[src/rtl/regfile_write_arbiter.sv]
// Arbitrates the register-file write port between pipeline write-back (A, priority)
// and a FIFO-buffered long-latency unit (B), with a one-slot starvation stall.
module regfile_write_arbiter #(
  parameter int DEPTH        = 2,
  parameter int STARVE_LIMIT = 4,
  parameter int AW           = 5,
  parameter int DW           = 32
) (
  input  logic                   clock_in,
  input  logic                   reset,
  input  logic                   a_we,
  input  logic [AW-1:0]          a_reg,
  input  logic [DW-1:0]          a_data,
  input  logic                   b_valid,
  output logic                   b_ready,
  input  logic [AW-1:0]          b_reg,
  input  logic [DW-1:0]          b_data,
  output logic                   a_stall,
  output logic                   regWrite,
  output logic [AW-1:0]          writeReg,
  output logic [DW-1:0]          writeData,
  output logic [$clog2(DEPTH):0] fifo_cnt,
  output logic                   err
);

  localparam int PW = $clog2(DEPTH);
  localparam int CW = PW + 1;
  localparam int SW = $clog2(STARVE_LIMIT + 1);

  typedef enum logic {ARB, STALL} state_t;

  state_t          state;
  logic [SW-1:0]   starveCnt;
  logic [SW-1:0]   starveNext;
  logic [PW-1:0]   rdPtr;
  logic [PW-1:0]   wrPtr;
  logic [AW-1:0]   fifoReg  [DEPTH];
  logic [DW-1:0]   fifoData [DEPTH];

  logic aReq;
  logic push;
  logic pop;
  logic fifoEmpty;
  logic issueA;
  logic issueB;

  assign aReq      = a_we && (a_reg != '0);
  assign fifoEmpty = (fifo_cnt == '0);
  assign b_ready   = (fifo_cnt < CW'(DEPTH));
  // Register-0 B requests handshake normally but are never queued.
  assign push      = b_valid && b_ready && (b_reg != '0);
  assign issueA    = (state == ARB) && aReq;
  assign issueB    = !fifoEmpty && ((state == STALL) || !aReq);
  assign pop       = issueB;
  assign a_stall   = (state == STALL);

  always_comb begin
    starveNext = starveCnt;
    if (issueB || fifoEmpty) begin
      starveNext = '0;
    end else if (issueA && (starveCnt < SW'(STARVE_LIMIT))) begin
      starveNext = starveCnt + SW'(1);
    end
  end

  // Control and write-port registers
  always_ff @(posedge clock_in or negedge reset) begin
    if (!reset) begin
      state     <= ARB;
      starveCnt <= '0;
      fifo_cnt  <= '0;
      rdPtr     <= '0;
      wrPtr     <= '0;
      err       <= 1'b0;
      regWrite  <= 1'b0;
      writeReg  <= '0;
      writeData <= '0;
    end else begin
      starveCnt <= starveNext;

      if (state == STALL) begin
        state <= ARB;
        if (aReq) begin
          err <= 1'b1;
        end
      end else if (issueA && !fifoEmpty && (starveNext == SW'(STARVE_LIMIT))) begin
        state <= STALL;
      end

      if (push) begin
        wrPtr <= wrPtr + PW'(1);
      end
      if (pop) begin
        rdPtr <= rdPtr + PW'(1);
      end
      case ({push, pop})
        2'b10:   fifo_cnt <= fifo_cnt + CW'(1);
        2'b01:   fifo_cnt <= fifo_cnt - CW'(1);
        default: fifo_cnt <= fifo_cnt;
      endcase

      regWrite <= issueA || issueB;
      if (issueA) begin
        writeReg  <= a_reg;
        writeData <= a_data;
      end else if (issueB) begin
        writeReg  <= fifoReg[rdPtr];
        writeData <= fifoData[rdPtr];
      end
    end
  end

  // FIFO storage is data only and needs no reset
  always_ff @(posedge clock_in) begin
    if (push) begin
      fifoReg[wrPtr]  <= b_reg;
      fifoData[wrPtr] <= b_data;
    end
  end

endmodule

[config.mk]
export PLATFORM = ihp-sg13g2
export DESIGN_NAME = regfile_write_arbiter
export DESIGN_NICKNAME = d
export VERILOG_FILES = /design/src/rtl/regfile_write_arbiter.sv
export SDC_FILE = /design/constraint.sdc
export NUM_CORES = 1
export LEC_CHECK = 0
export BUFFER_PORTS_ARGS = -buffer_cell sg13g2_buf_1
export CORE_ASPECT_RATIO = 1.1
export CORE_MARGIN = 24
export CORE_UTILIZATION = 50
export CTS_BUF_LIST = sg13g2_buf_16
export DETAILED_ROUTE_END_ITERATION = 10
export PLACE_DENSITY = 0.78
export SYNTH_ARGS = -nofsm -noshare
export SYNTH_HDL_FRONTEND = slang
export SYNTH_SLANG_ARGS = --single-unit
[constraint.sdc]
create_clock -name clock_in -period 1 [get_ports clock_in]
set_input_delay 0.15 -clock clock_in [delete_from_list [all_inputs] [get_ports clock_in]]
set_output_delay 0.15 -clock clock_in [all_outputs]
set_load 0.02 [all_outputs]
## Yosys cells after proc, flatten, opt, wreduce, memory -nomap -nowiden

Memory sizes are Yosys's and may differ from the RTL's.
Cells that the tools add are included.

| storage, ports and cells | value |
|---|---|
| register bits | 47 |
| memories kept | 2 |
| memory bits (writable) | 74 |
| word-level logic and storage cells | 52 |

| operators by class | value |
|---|---|
| bitwise logic cells | 1 |
| reductions and logical operators | 19 |
| mux-type cells | 11 |
| equal/unequal tests | 3 |
| $lt $le $gt $ge | 2 |
| add/subtract/negate cells | 5 |

Memories:

| name | depth | bits a word | read ports | clocked after memory_dff | write ports | RTL line | RTL |
|---|---|---|---|---|---|---|---|
| fifoData | 2 | 32 | 1 | 0 | 1 | 38 | `logic [DW-1:0] fifoData [DEPTH];` |
| fifoReg | 2 | 5 | 1 | 0 | 1 | 37 | `logic [AW-1:0] fifoReg [DEPTH];` |

Operators by type and width:

| kind | number |
|---|---|
| two-way mux 32 bit | 2 |
| two-way mux 5 bit | 2 |
| nonzero test 5 bit | 2 |
| logical AND 1 bit | 8 |
| two-way mux 3 bit | 2 |
| two-way mux 1 bit | 4 |
| one-hot mux 2 bit (2 select lines) | 1 |
| nonzero test 2 bit | 2 |
| adder 3 x 1 -> 3 bit (second input constant) | 1 |
| == test 3 bit (second input constant) | 1 |
| logical OR 1 bit | 3 |
| < comparator 3 bit (second input constant) | 1 |
| adder 1 bit (second input constant) | 2 |
| adder 2 x 1 -> 2 bit (second input constant) | 1 |
| == test 2 x 1 -> 1 bit (second input constant) | 1 |
| == test 2 bit (second input constant) | 1 |
| logical NOT 1 bit | 2 |
| logical NOT 2 bit | 1 |
| < comparator 2 bit (second input constant) | 1 |
| AND reduction 2 bit | 1 |
| subtractor 2 x 1 -> 2 bit (second input constant) | 1 |
| NOT 1 bit | 1 |

## Depth between registers and ports, before layout

Gate-level depths: netlist (run 1).

| logic depth | value |
|---|---|
| depth after elaboration | 11 |
| mapped depth | 7 |
| depth with buffers taken out | 4 |

## Least setup slack after synthesis (run 1)

Ideal clock, no wire load.

| timing path | value |
|---|---|
| path type | register -> register |
| start point | register fifo_cnt[1] |
| end point | memory fifoData[0][0] |
| data required time | 878 ps |
| arrival time | 918 ps |
| clock period less this slack | 1040 ps |
| cell stages (with the launch flop) | 7 |
| slack | -40 ps |
| cell sequence | dfrbpq_1 -> nand2b_1 -> a21oi_2 -> nor2b_2 -> buf_8 -> buf_16 -> mux2_1 |

| between the ends | value |
|---|---|
| word-level cells in the longest chain between the ends | 5 |

RTL lines:

| what | RTL line | RTL |
|---|---|---|
| start, declared | 22 | `output logic [$clog2(DEPTH):0] fifo_cnt,` |
| start signal, assigned | 97 | `2'b10: fifo_cnt <= fifo_cnt + CW'(1);` |
| start signal, assigned | 98 | `2'b01: fifo_cnt <= fifo_cnt - CW'(1);` |
| start signal, assigned | 99 | `default: fifo_cnt <= fifo_cnt;` |
| < comparator 2 bit | 49 | `assign b_ready = (fifo_cnt < CW'(DEPTH));` |
| logical AND 1 bit (2 in a row) | 51 | `assign push = b_valid && b_ready && (b_reg != '0);` |
| two-way mux 1 bit | 115 | `if (push) begin` |
| two-way mux 1 bit (implied by the code) | 117 | `fifoData[wrPtr] <= b_data;` |
| end, declared | 38 |  |

No other way between the ends.

## Worst setup path after layout (run 1)

| timing path | value |
|---|---|
| start point | register fifo_cnt[1] |
| end point | memory fifoData[0][28] |

The elaborated chain is that of the path after synthesis.

==> run summary, run 1 <==
Run status -> finished with violations
Failing checks -> fanout limit, setup timing
Area after DPL -> 12000 um^2
Worst reg2reg path depth -> 6
Core Box Area -> 19440 um^2
Worst Tran Pin Value -> 231.9 ps
First DRT Iteration DRCs -> 191
ANT cells -> 0
DP HPWL -> 15490 um
Die area -> 36250 um^2
RSZ-0062 raised after global routing -> yes
Reg2Reg Launch Point -> fifo_cnt[1]
Synth Register Bits -> 121
Clock Latency Late Sink -> 280 ps
Hold violation count in the final report -> 0
Cell Rows -> 38
Clock sink count -> 121
Pins over their fanout limit -> 1
Netlist cell types -> 27
Fin crit share -> 104.6%
Commonest non-fill, non-tap cell in the layout -> buf_1
Area Growth Syn to Fin -> 47.59%
Leak pwr -> 453.5 nW
Total CTS buffers -> 49
Final RePlAce weighted congestion -> 0.5451
Maximum vdd drop -> 19.76 mV
Final Max Tran Viols -> 0
Worst Setup End Kind -> flip-flop
Synth Warn # -> 1
DR WL/cell -> 28.74 um
Total Power -> 27.43 mW
Post-synthesis sequential area ratio -> 58.50%
I/O pins -> 121
CTS Buffer Depth -> 3
CP Cell Sequence -> nand2b_1 > a21oi_2 > nor2b_2 > buf_8 > buf_16 > mux2_1
Slew margin rel. -> 90.75%
Die W -> 183.7 um
Dpl ws -> -147.2 ps
Max Cap Viol -> 0
CP Data Arrival Time -> 1200 ps
Layout cell share with drive strength beyond 1 -> 18.24%
Largest net degree at the start of global routing -> 17
# fillers -> 685
Data required time at the worst endpoint -> 1150 ps
Most frequent cells in the layout -> buf_1, dfrbpq_1, mux2_1
First-pass GRT wire length -> 32100 um
Vias in the first global route -> 4469
CTS tree -> built
DRC -> 0
WP depth -> 6
GRT Overall Usage -> 7.910%
Root Driver -> buf_16
Post-Layout Inst Area -> 14960 um^2
Setup TNS -> -1704 ps
Clock transition at path regs -> 20 ps
Wirelength, routed -> 21900 um
H-Tree Depth -> 5
Tap Cells -> 0
Slowest stage delay, CP -> 190 ps
Top delay family on crit path -> simple AND/OR/NAND/NOR gates
Worst path slowest cell -> nor2b_2
Register Area -> 5929 um^2
Port bufs -> 120
F_max -> 955.6 MHz
Hold depth -> 2
Synth Cell Area -> 10130 um^2
Hold Slack -> 60.25 ps
Final core occ -> 76.92%
Worst setup path start -> fifo_cnt[1]
Internal reg-to-reg setup slack -> -50 ps
Crit path buf inv count -> 2
Tmin final -> 1046 ps
Initial antenna violation count -> 0
Via density -> 5.555
Layout Skew -> 7.623 ps
Congestion Overflow GR -> 0
CP Class -> flip-flop to flip-flop
Vias -> 4233
Gate Count Post-Synth -> 451
Crit path launch type -> flip-flop
Non-Filler Instances -> 762
Die Span Y -> 197.3 um
Max FO, Critical Path -> 7
Setup violations, final -> 89
Fin nets -> 834
Synthesized area per cell -> 22.47 um^2
FF-to-FF End -> fifoData[0][28]
Placed Cells -> 690
Final setup margin -> -46.46 ps
Hold-fix buffers, CTS -> 0
Initial core utilization -> 52.12%
First drt pass iteration count -> 4
Worst hold path type -> input pin to flip-flop
Area of the multi-input gates -> 3761 um^2
Routed Antenna Nets -> 0
Pwr dens -> 1834 nW/um^2
Worst Setup EP -> fifoData[0][28]
state kept, by name (all words and copies together), names as in the netlist:
register	flops
fifoData	64
writeData	32
fifoReg	10
writeReg	5
starveCnt	3
fifo_cnt	2
a_stall	1
err	1
rdPtr	1
regWrite	1
wrPtr	1
routing by layer:
layer   routed length, um  share of wire (%)  vias up  global-route usage (%)
Metal5                  0                  0        -                       0
Metal4                602                2.7        0                 0.07385
Metal3               8709                 40       74                   11.46
Metal2              12590                 57     1939                   21.18
Metal1                  -                  -     2220                       -
cell usage after synthesis:
cell	n	share of area, %
a21o_1	3	0.38
a21oi_1	39	3.5
a21oi_2	1	0.14
and2_1	2	0.18
and3_1	1	0.13
buf_1	7	0.50
buf_16	3	1.3
buf_2	11	0.98
buf_4	1	0.14
buf_8	9	2.1
dfrbpq_1	121	58
inv_1	3	0.16
mux2_1	111	20
nand2_1	40	2.9
nand2b_1	1	0.090
nand2b_2	1	0.14
nor2_1	5	0.36
nor2b_1	41	3.7
nor2b_2	1	0.13
nor3_1	2	0.18
nor3_2	1	0.16
o21ai_1	40	3.6
or3_1	1	0.13
or4_1	2	0.29
tiehi	1	0.072
xnor2_1	2	0.29
xor2_1	1	0.14
power by group:
part | internal (mW) | switching (mW) | total [mW]
registers | 9.83 | 0.881 | 10.7
logic | 4.15 | 3.25 | 7.40
clock network | 7.10 | 2.22 | 9.32
total | 21.1 | 6.34 | 27.4
worst reg2reg max path, stage by stage (launching register included):
cell      delay [ps]
dfrbpq_2         180
nand2b_1          90
a21oi_2           80
nor2b_2          190
buf_8            130
buf_16            80
mux2_1           160
final cells by class:
class / instances / share of cell area (%)
Clock buffer: 49 / 14.86
Clock inverter: 8 / 0.2912
Multi-Input combinational cell: 295 / 25.15
Inverter: 3 / 0.1213
Timing Repair Buffer: 212 / 16.34
Tie cell: 74 / 3.591
Sequential cell: 121 / 39.65
what timing repair did:
item / 4_1_cts / 5_1_grt
pin swaps: 0 / 1
endpoints found under the setup margin: 48 / 103
gates resized for setup: 6 / 70
setup buffers: 4 / 12
worst min-delay path by stage:
stage | start | to | slack, ps
after floorplan | reset | a_stall | 250
after global placement | err | err | 270
after detailed placement | err | err | 280
after CTS | a_data[23] | writeData[23] | 30
after global routing | a_data[11] | writeData[11] | 20
final | a_data[23] | writeData[23] | 60
kinds of logic after synthesis:
| group | after synthesis | share of synthesized area, % |
|---|---|---|
| flops | 121 | 58.50 |
| compound gates | 83 | 7.592 |
| simple gates | 98 | 8.308 |
| buf+inv | 34 | 5.228 |
| xor+xnor | 3 | 0.4297 |
| mux | 111 | 19.87 |
| other cells | 1 | 0.07162 |
(Power assumes the default switching activity.)
==> run 2: changes to the inputs <==
--- a/config.mk
+++ b/config.mk
@@ -5,13 +5,16 @@
 export SDC_FILE = /design/constraint.sdc
 export NUM_CORES = 1
 export LEC_CHECK = 0
+export ABC_AREA = 1
 export BUFFER_PORTS_ARGS = -buffer_cell sg13g2_buf_1
+export CELL_PAD_IN_SITES_DETAIL_PLACEMENT = 1
+export CELL_PAD_IN_SITES_GLOBAL_PLACEMENT = 2
 export CORE_ASPECT_RATIO = 1.1
 export CORE_MARGIN = 24
-export CORE_UTILIZATION = 50
+export CORE_UTILIZATION = 33
 export CTS_BUF_LIST = sg13g2_buf_16
 export DETAILED_ROUTE_END_ITERATION = 10
-export PLACE_DENSITY = 0.78
+export PLACE_DENSITY_LB_ADDON = 0.1
 export SYNTH_ARGS = -nofsm -noshare
 export SYNTH_HDL_FRONTEND = slang
 export SYNTH_SLANG_ARGS = --single-unit
==> run summary, run 2 <==
Port bufs -> 120 (unchanged)
Layout cell share with drive strength beyond 1 -> 14.50% (-3.7 points)
RSZ-0062 raised after global routing -> yes
Area of the multi-input gates -> 3079 um^2 (-18%)
Synth Warn # -> 1 (unchanged)
Fin nets -> 942 (+13%)
Hold violation count in the final report -> 0 (unchanged)
Hold-fix buffers, CTS -> 0 (unchanged)
Vias -> 4491 (+6.1%)
Die W -> 213.8 um (+16%)
Synth top area cells -> dfrbpq_1, o21ai_1, nand2_1, mux2_1, inv_1
I/O pins -> 121 (unchanged)
First drt pass iteration count -> 4 (unchanged)
DP HPWL -> 17570 um (+13%)
Hold endpoint -> fifoData[0][16]
Tap Cells -> 0 (unchanged)
Initial core utilization -> 33.91% (-18 points)
Crit path launch type -> flip-flop
Max Cap Viol -> 0 (unchanged)
Post-synthesis sequential area ratio -> 59.42% (+0.92 points)
Post-synth top cells -> dfrbpq_1, o21ai_1, nand2_1, inv_1, a22oi_1
Hold depth -> 3 (+1)
Reg2Reg Launch Point -> fifo_cnt[1]
Wirelength, routed -> 22820 um (+4.2%)
# fillers -> 1937 (+180%)
Leading area contributor after synthesis -> dfrbpq_1
Dpl ws -> -185.3 ps (-38.06 ps)
Leak pwr -> 975.6 nW (+120%)
Core Box Area -> 29420 um^2 (+51%)
Maximum vdd drop -> 61.42 mV (+210%)
Top flop regs -> fifoData: 64 flops, writeData: 32 flops, fifoReg: 10 flops
Non-Filler Instances -> 869 (+14%)
Failing checks -> fanout limit
CTS Buffer Depth -> 3 (unchanged)
Setup TNS -> 0 ps (+1704 ps)
Run status -> finished with violations
Total Power -> 24.92 mW (-9.1%)
Max FO, Critical Path -> 8 (+1)
DRC -> 0 (unchanged)
DR WL/cell -> 26.26 um (-8.6%)
Slew margin rel. -> 93.07% (+2.3 points)
Gate Count Post-Synth -> 547 (+21%)
Area Growth Syn to Fin -> 46.19%
GRT Overall Usage -> 6.318% (-1.6 points)
H-Tree Depth -> 5 (unchanged)
Netlist cell types -> 25 (-7.4%)
Synth Register Bits -> 121 (unchanged)
First-pass GRT wire length -> 34610 um (+7.8%)
First DRT Iteration DRCs -> 139 (-27%)
Congestion Overflow GR -> 0 (unchanged)
Total CTS buffers -> 49 (unchanged)
Clock Latency Late Sink -> 290 ps (about the same)
Synth Cell Area -> 9977 um^2 (-1.5%)
Final Max Tran Viols -> 0 (unchanged)
Setup violations, final -> 0 (-100%)
Pwr dens -> 1709 nW/um^2 (-6.8%)
Via density -> 5.168 (-7.0%)
Tmin final -> 940.7 ps (-105.8 ps)
Final setup margin -> 59.34 ps (+105.8 ps)
Cell Rows -> 47 (+24%)
Synthesized area per cell -> 18.24 um^2 (-19%)
Largest net degree at the start of global routing -> 17 (unchanged)
CP Class -> flip-flop to flip-flop
Fin crit share -> 94.07% (-11 points)
Initial antenna violation count -> 0 (unchanged)
Worst Setup End Kind -> flip-flop
Die area -> 49250 um^2 (+36%)
Register Area -> 5931 um^2 (about the same)
Layout Skew -> 3.452 ps (-4.171 ps)
F_max -> 1063 MHz (+11%)
Routed Antenna Nets -> 0 (unchanged)
Data required time at the worst endpoint -> 1150 ps (about the same)
Worst hold path type -> input pin to flip-flop
Worst reg2reg path depth -> 7 (+1)
FF-to-FF End -> writeData[12]
Die Span Y -> 230.4 um (+17%)
Most frequent cells in the layout -> buf_1, dfrbpq_1, o21ai_1
Root Driver -> buf_16
Most common cell in the synthesized netlist -> dfrbpq_1
Pins over their fanout limit -> 1 (unchanged)
Clock transition at path regs -> 20 ps (about the same)
Placed Cells -> 799 (+16%)
ANT cells -> 0 (unchanged)
Worst Tran Pin Value -> 173.8 ps (-58.11 ps)
Top cell type's share of synthesized area -> 59.42% (+0.92 points)
CP Data Arrival Time -> 1090 ps (-110 ps)
Launch point of the worst hold path -> b_data[16]
Top_reg_cell synth -> dfrbpq_1
Max reg flops -> 64 (unchanged)
Commonest non-fill, non-tap cell in the layout -> buf_1
Reg with most FFs -> fifoData
Clock sink count -> 121 (unchanged)
CTS tree -> built
Vias in the first global route -> 5124 (+15%)
Internal reg-to-reg setup slack -> 60 ps (+110 ps)
Hold Slack -> 55.39 ps (-4.864 ps)
Final RePlAce weighted congestion -> 0.5476 (+0.46%)
[run 2: changes by cell type after synthesis, moves of 4 or more]
cell / delta
mux2_1: -79
inv_1: +75
o21ai_1: +67
nand2_1: +52
a21oi_1: -34
a22oi_1: +33
nor2b_1: -33
nand3_1: +11
buf_8: +7
nand2b_1: +5
buf_1: -4
nor2_2: +4
[run 2: metal layers]
layer | routed length, um | up-vias | part of all wire (%) | track usage, %
Metal2 | 12130 | 2013 | 53 | 14.95
Metal4 | 83 | 0 | 0.36 | 0
Metal3 | 10610 | 24 | 46 | 10.76
Metal5 | 0 | - | 0 | 0
Metal1 | - | 2454 | - | -
[run 2: worst max path at each step]
stage | depth (start not counted) | to | startpoint
final | 7 | writeData[12] | fifo_cnt[1]
after global routing | 7 | writeData[14] | fifo_cnt[1]
after CTS | 5 | writeData[18] | a_stall
after detailed placement | 10 | fifoData[0][6] | b_reg[0]
after global placement | 10 | fifoData[0][7] | b_reg[0]
after floorplan | 7 | fifoData[0][0] | fifo_cnt[1]
[run 2: where the power goes]
| group | total [mW] | switching, mW | internal [mW] |
|---|---|---|---|
| logic | 5.40 | 2.72 | 2.68 |
| clock network | 9.40 | 2.30 | 7.10 |
| registers | 10.1 | 0.666 | 9.45 |
| total | 24.9 | 5.69 | 19.2 |
[run 2: metrics by stage]
| step | cell area (um^2) | utilization [%] |
|---|---|---|
| global route | 14590 | 49.58 |
| detailed placement | 12080 | 41.05 |
| finish | 14590 | 49.58 |
| CTS | 14360 | 48.79 |
| global placement | 12080 | 41.05 |
| floorplan | 10510 | - |
[run 2: kinds of logic after synthesis]
kind of cell	count (synthesis)	share of synthesized area [%]
AOI/OAI and AO/OA	145	13.77
xor gates and xnor gates	5	0.7275
buffers and inverters	113	9.912
DFF	121	59.42
muxes	32	5.820
other	1	0.07275
and+or+nand+nor	130	10.28
[run 2: critical path: stages (launching register included)]
cell and delay (ps):
dfrbpq_2 180, buf_1 70, nor2_2 60, inv_1 50
nor2_2 100, inv_4 120, buf_8 110, o21ai_1 100
[run 2: what timing repair did]
action | in CTS | in global routing
pin swaps | 0 | 5
cloned | 0 | 0
setup buffers | 1 | 13
resized for setup | 4 | 21
endpoints found under the setup margin | 20 | 99
[run 2: area by class of cell]
type / count / share of cell area [%]
sequential: 121 / 40.66
multi-input combinational: 312 / 21.11
timing repair buffer: 225 / 15.96
clock buffer: 49 / 15.24
tie: 74 / 3.682
inverter: 81 / 3.085
clock inverter: 7 / 0.2612
==> run 3: changes to the inputs <==
--- a/config.mk
+++ b/config.mk
@@ -14,7 +14,7 @@
 export CORE_UTILIZATION = 33
 export CTS_BUF_LIST = sg13g2_buf_16
 export DETAILED_ROUTE_END_ITERATION = 10
-export PLACE_DENSITY_LB_ADDON = 0.1
+export PLACE_DENSITY_LB_ADDON = 0.3
 export SYNTH_ARGS = -nofsm -noshare
 export SYNTH_HDL_FRONTEND = slang
 export SYNTH_SLANG_ARGS = --single-unit
==> run summary, run 3 (synthesis gave the netlist of run 2 again) <==
Total CTS buffers -> 49 (unchanged)
Reg with most FFs -> fifoData
Total Power -> 24.91 mW (about the same)
Slowest stage delay, CP -> 190 ps (about the same)
Pwr dens -> 1706 nW/um^2 (-0.12%)
Fin crit share -> 97.76% (+3.7 points)
DR WL/cell -> 26.11 um (-0.57%)
NetSw -> 5.679 mW (-0.10%)
Vias -> 4519 (+0.62%)
CTS Buffer Depth -> 3 (unchanged)
CTS tree -> built
Metal2 wire length -> 12930 um (+6.6%)
Pins over their fanout limit -> 1 (unchanged)
Max FO, Critical Path -> 3 (-5)
Top flop regs -> fifoData: 64 flops, writeData: 32 flops, fifoReg: 10 flops
Crit path launch type -> flip-flop
Via density -> 5.176 (+0.16%)
Failing checks -> fanout limit
Worst Tran Pin Value -> 231.8 ps (+58.07 ps)
Tmin final -> 977.6 ps (+36.92 ps)
Clk network pwr share -> 37.6% (about the same)
# fillers -> 1935 (-0.10%)
First DRT Iteration DRCs -> 128 (-7.9%)
Wirelength, routed -> 22800 um (-0.11%)
Routed Antenna Nets -> 0 (unchanged)
First drt pass iteration count -> 4 (unchanged)
Maximum vdd drop -> 17.13 mV (-72%)
DP HPWL -> 17770 um (+1.1%)
Slew margin rel. -> 90.75% (-2.3 points)
Leak pwr -> 972.9 nW (-0.28%)
Clock Latency Late Sink -> 290 ps (about the same)
Worst path slowest cell -> dfrbpq_2
Cell internal pwr -> 19.23 mW (about the same)
RSZ-0062 raised after global routing -> yes
Port bufs -> 120 (unchanged)
First-pass GRT wire length -> 35170 um (+1.6%)
CP Class -> flip-flop to flip-flop
Die Span Y -> 230.4 um (unchanged)
Initial core utilization -> 33.91% (unchanged)
Commonest non-fill, non-tap cell in the layout -> buf_1
Setup violations, final -> 0 (unchanged)
CP Data Arrival Time -> 1140 ps (+50 ps)
Clock transition at path regs -> 20 ps (about the same)
Max Cap Viol -> 0 (unchanged)
Clock sink count -> 121 (unchanged)
GRT Overall Usage -> 6.385% (+0.068 points)
Die W -> 213.8 um (unchanged)
Worst Setup End Kind -> flip-flop
Reg power frac -> 40.6% (about the same)
Hold-fix buffers, CTS -> 0 (unchanged)
Run status -> finished with violations
CP Cell Sequence -> buf_8 > inv_4 > nand3_1 > nor2b_1 > buf_1 > xnor2_1 > nand2_1 > nor2_2
F_max -> 1023 MHz (-3.8%)
Area Growth Syn to Fin -> 46.32% (about the same)
H-Tree Depth -> 5 (unchanged)
Routed wl Metal4 -> 239 um (+190%)
Data required time at the worst endpoint -> 1160 ps (about the same)
Most frequent cells in the layout -> buf_1, dfrbpq_1, o21ai_1
Layout Skew -> 6.361 ps (+2.909 ps)
Vias in the first global route -> 5094 (-0.59%)
Max Used Layer -> Metal5
Fin nets -> 946 (+0.42%)
Setup TNS -> 0 ps (unchanged)
Initial antenna violation count -> 0 (unchanged)
Final Max Tran Viols -> 0 (unchanged)
DRC -> 0 (unchanged)
Hold violation count in the final report -> 0 (unchanged)
Congestion Overflow GR -> 0 (unchanged)
Cell Rows -> 47 (unchanged)
I/O pins -> 121 (unchanged)
Core Box Area -> 29420 um^2 (unchanged)
Largest net degree at the start of global routing -> 17 (unchanged)
Worst hold path type -> input pin to flip-flop
Die area -> 49250 um^2 (unchanged)
Metal3 wire length -> 9610 um (-9.4%)
Logic pwr share -> 21.8% (about the same)
Internal reg-to-reg setup slack -> 20 ps (-40 ps)
Final RePlAce weighted congestion -> 0.5540 (+1.2%)
Max reg flops -> 64 (unchanged)
Sw Share -> 22.80% (about the same)
Root Driver -> buf_16
Layout cell share with drive strength beyond 1 -> 14.66% (+0.16 points)
ANT cells -> 0 (unchanged)
Tap Cells -> 0 (unchanged)
==> run 3: cell count changes in the layout (fill, tap and decap cells not counted), moves of 2 or more <==
cell / previous run / this run
buf_8: 28 / 25
buf_4: 7 / 11
inv_1: 85 / 82
buf_1: 167 / 171
inv_2: 2 / 4
==> run 3: per-stage QoR <==
stage	hold WS, ps	cell area, um^2	instances	util (%)	setup WS (ps)
2_1_floorplan	247.0	10510	620	-	88.28
6_report	54.68	14600	873	49.62	22.42
5_1_grt	41.46	14600	873	49.62	-68.28
4_1_cts	31.37	14370	861	48.85	-4.275
3_3_place_gp	273.3	12070	802	41.04	-197.0
3_5_place_dp	280.4	12070	802	41.04	-206.5
==> run 3: worst paths after layout <==
path,to,startpoint,cells past startpoint
setup / recovery,a_stall,a_stall,8
hold / removal,fifoData[1][12],b_data[12],3
setup reg to reg,a_stall,a_stall,8
hold reg to reg,fifoReg[0][4],fifoReg[0][4],2
max in group asynchronous,writeData[27],reset,3
min in group asynchronous,fifo_cnt[0],reset,2
==> run 3: timing repair <==
action	in CTS	in global routing
setup endpoints to repair	68	70
pin swaps	0	14
resized for setup	5	21
setup buffers	3	13
==> run 3: power by group through the flow <==
| stage | Combinational, mW | Sequential (mW) | Clock (mW) |
|---|---|---|---|
| after detailed placement | 5.27 | 10.2 | 0 |
| after global routing | 6.04 | 10.3 | 9.73 |
| after CTS | 5.33 | 10.1 | 9.46 |
| after floorplan | 3.03 | 10.4 | 0 |
| final | 5.42 | 10.1 | 9.37 |
| after global placement | 5.12 | 10.1 | 0 |
==> run 3: per-layer routing <==
layer	vias up	track usage [%]
Metal1	2473	-
Metal3	22	9.746
Metal2	2021	16.58
Metal5	-	0
Metal4	3	0
==> run 3: layout make-up <==
| class | instances | area (um^2) | area share (%) |
|---|---|---|---|
| clock buffers | 49 | 2223 | 15.22 |
| clock inverters | 7 | 38.10 | 0.2610 |
| inverters | 81 | 459.0 | 3.144 |
| multi-input cells | 312 | 3075 | 21.07 |
| flip-flops and latches | 121 | 5931 | 40.63 |
| tie cells | 74 | 537.1 | 3.679 |
| repair buffers | 229 | 2335 | 16.00 |
==> run 3: critical path: cells and delay by family (launching register included) <==
| family | cells | cell delay, ps |
|---|---|---|
| and+or+nand+nor | 4 | 370 |
| buffers and inverters | 3 | 200 |
| DFF | 1 | 190 |
| xor gates and xnor gates | 1 | 90 |
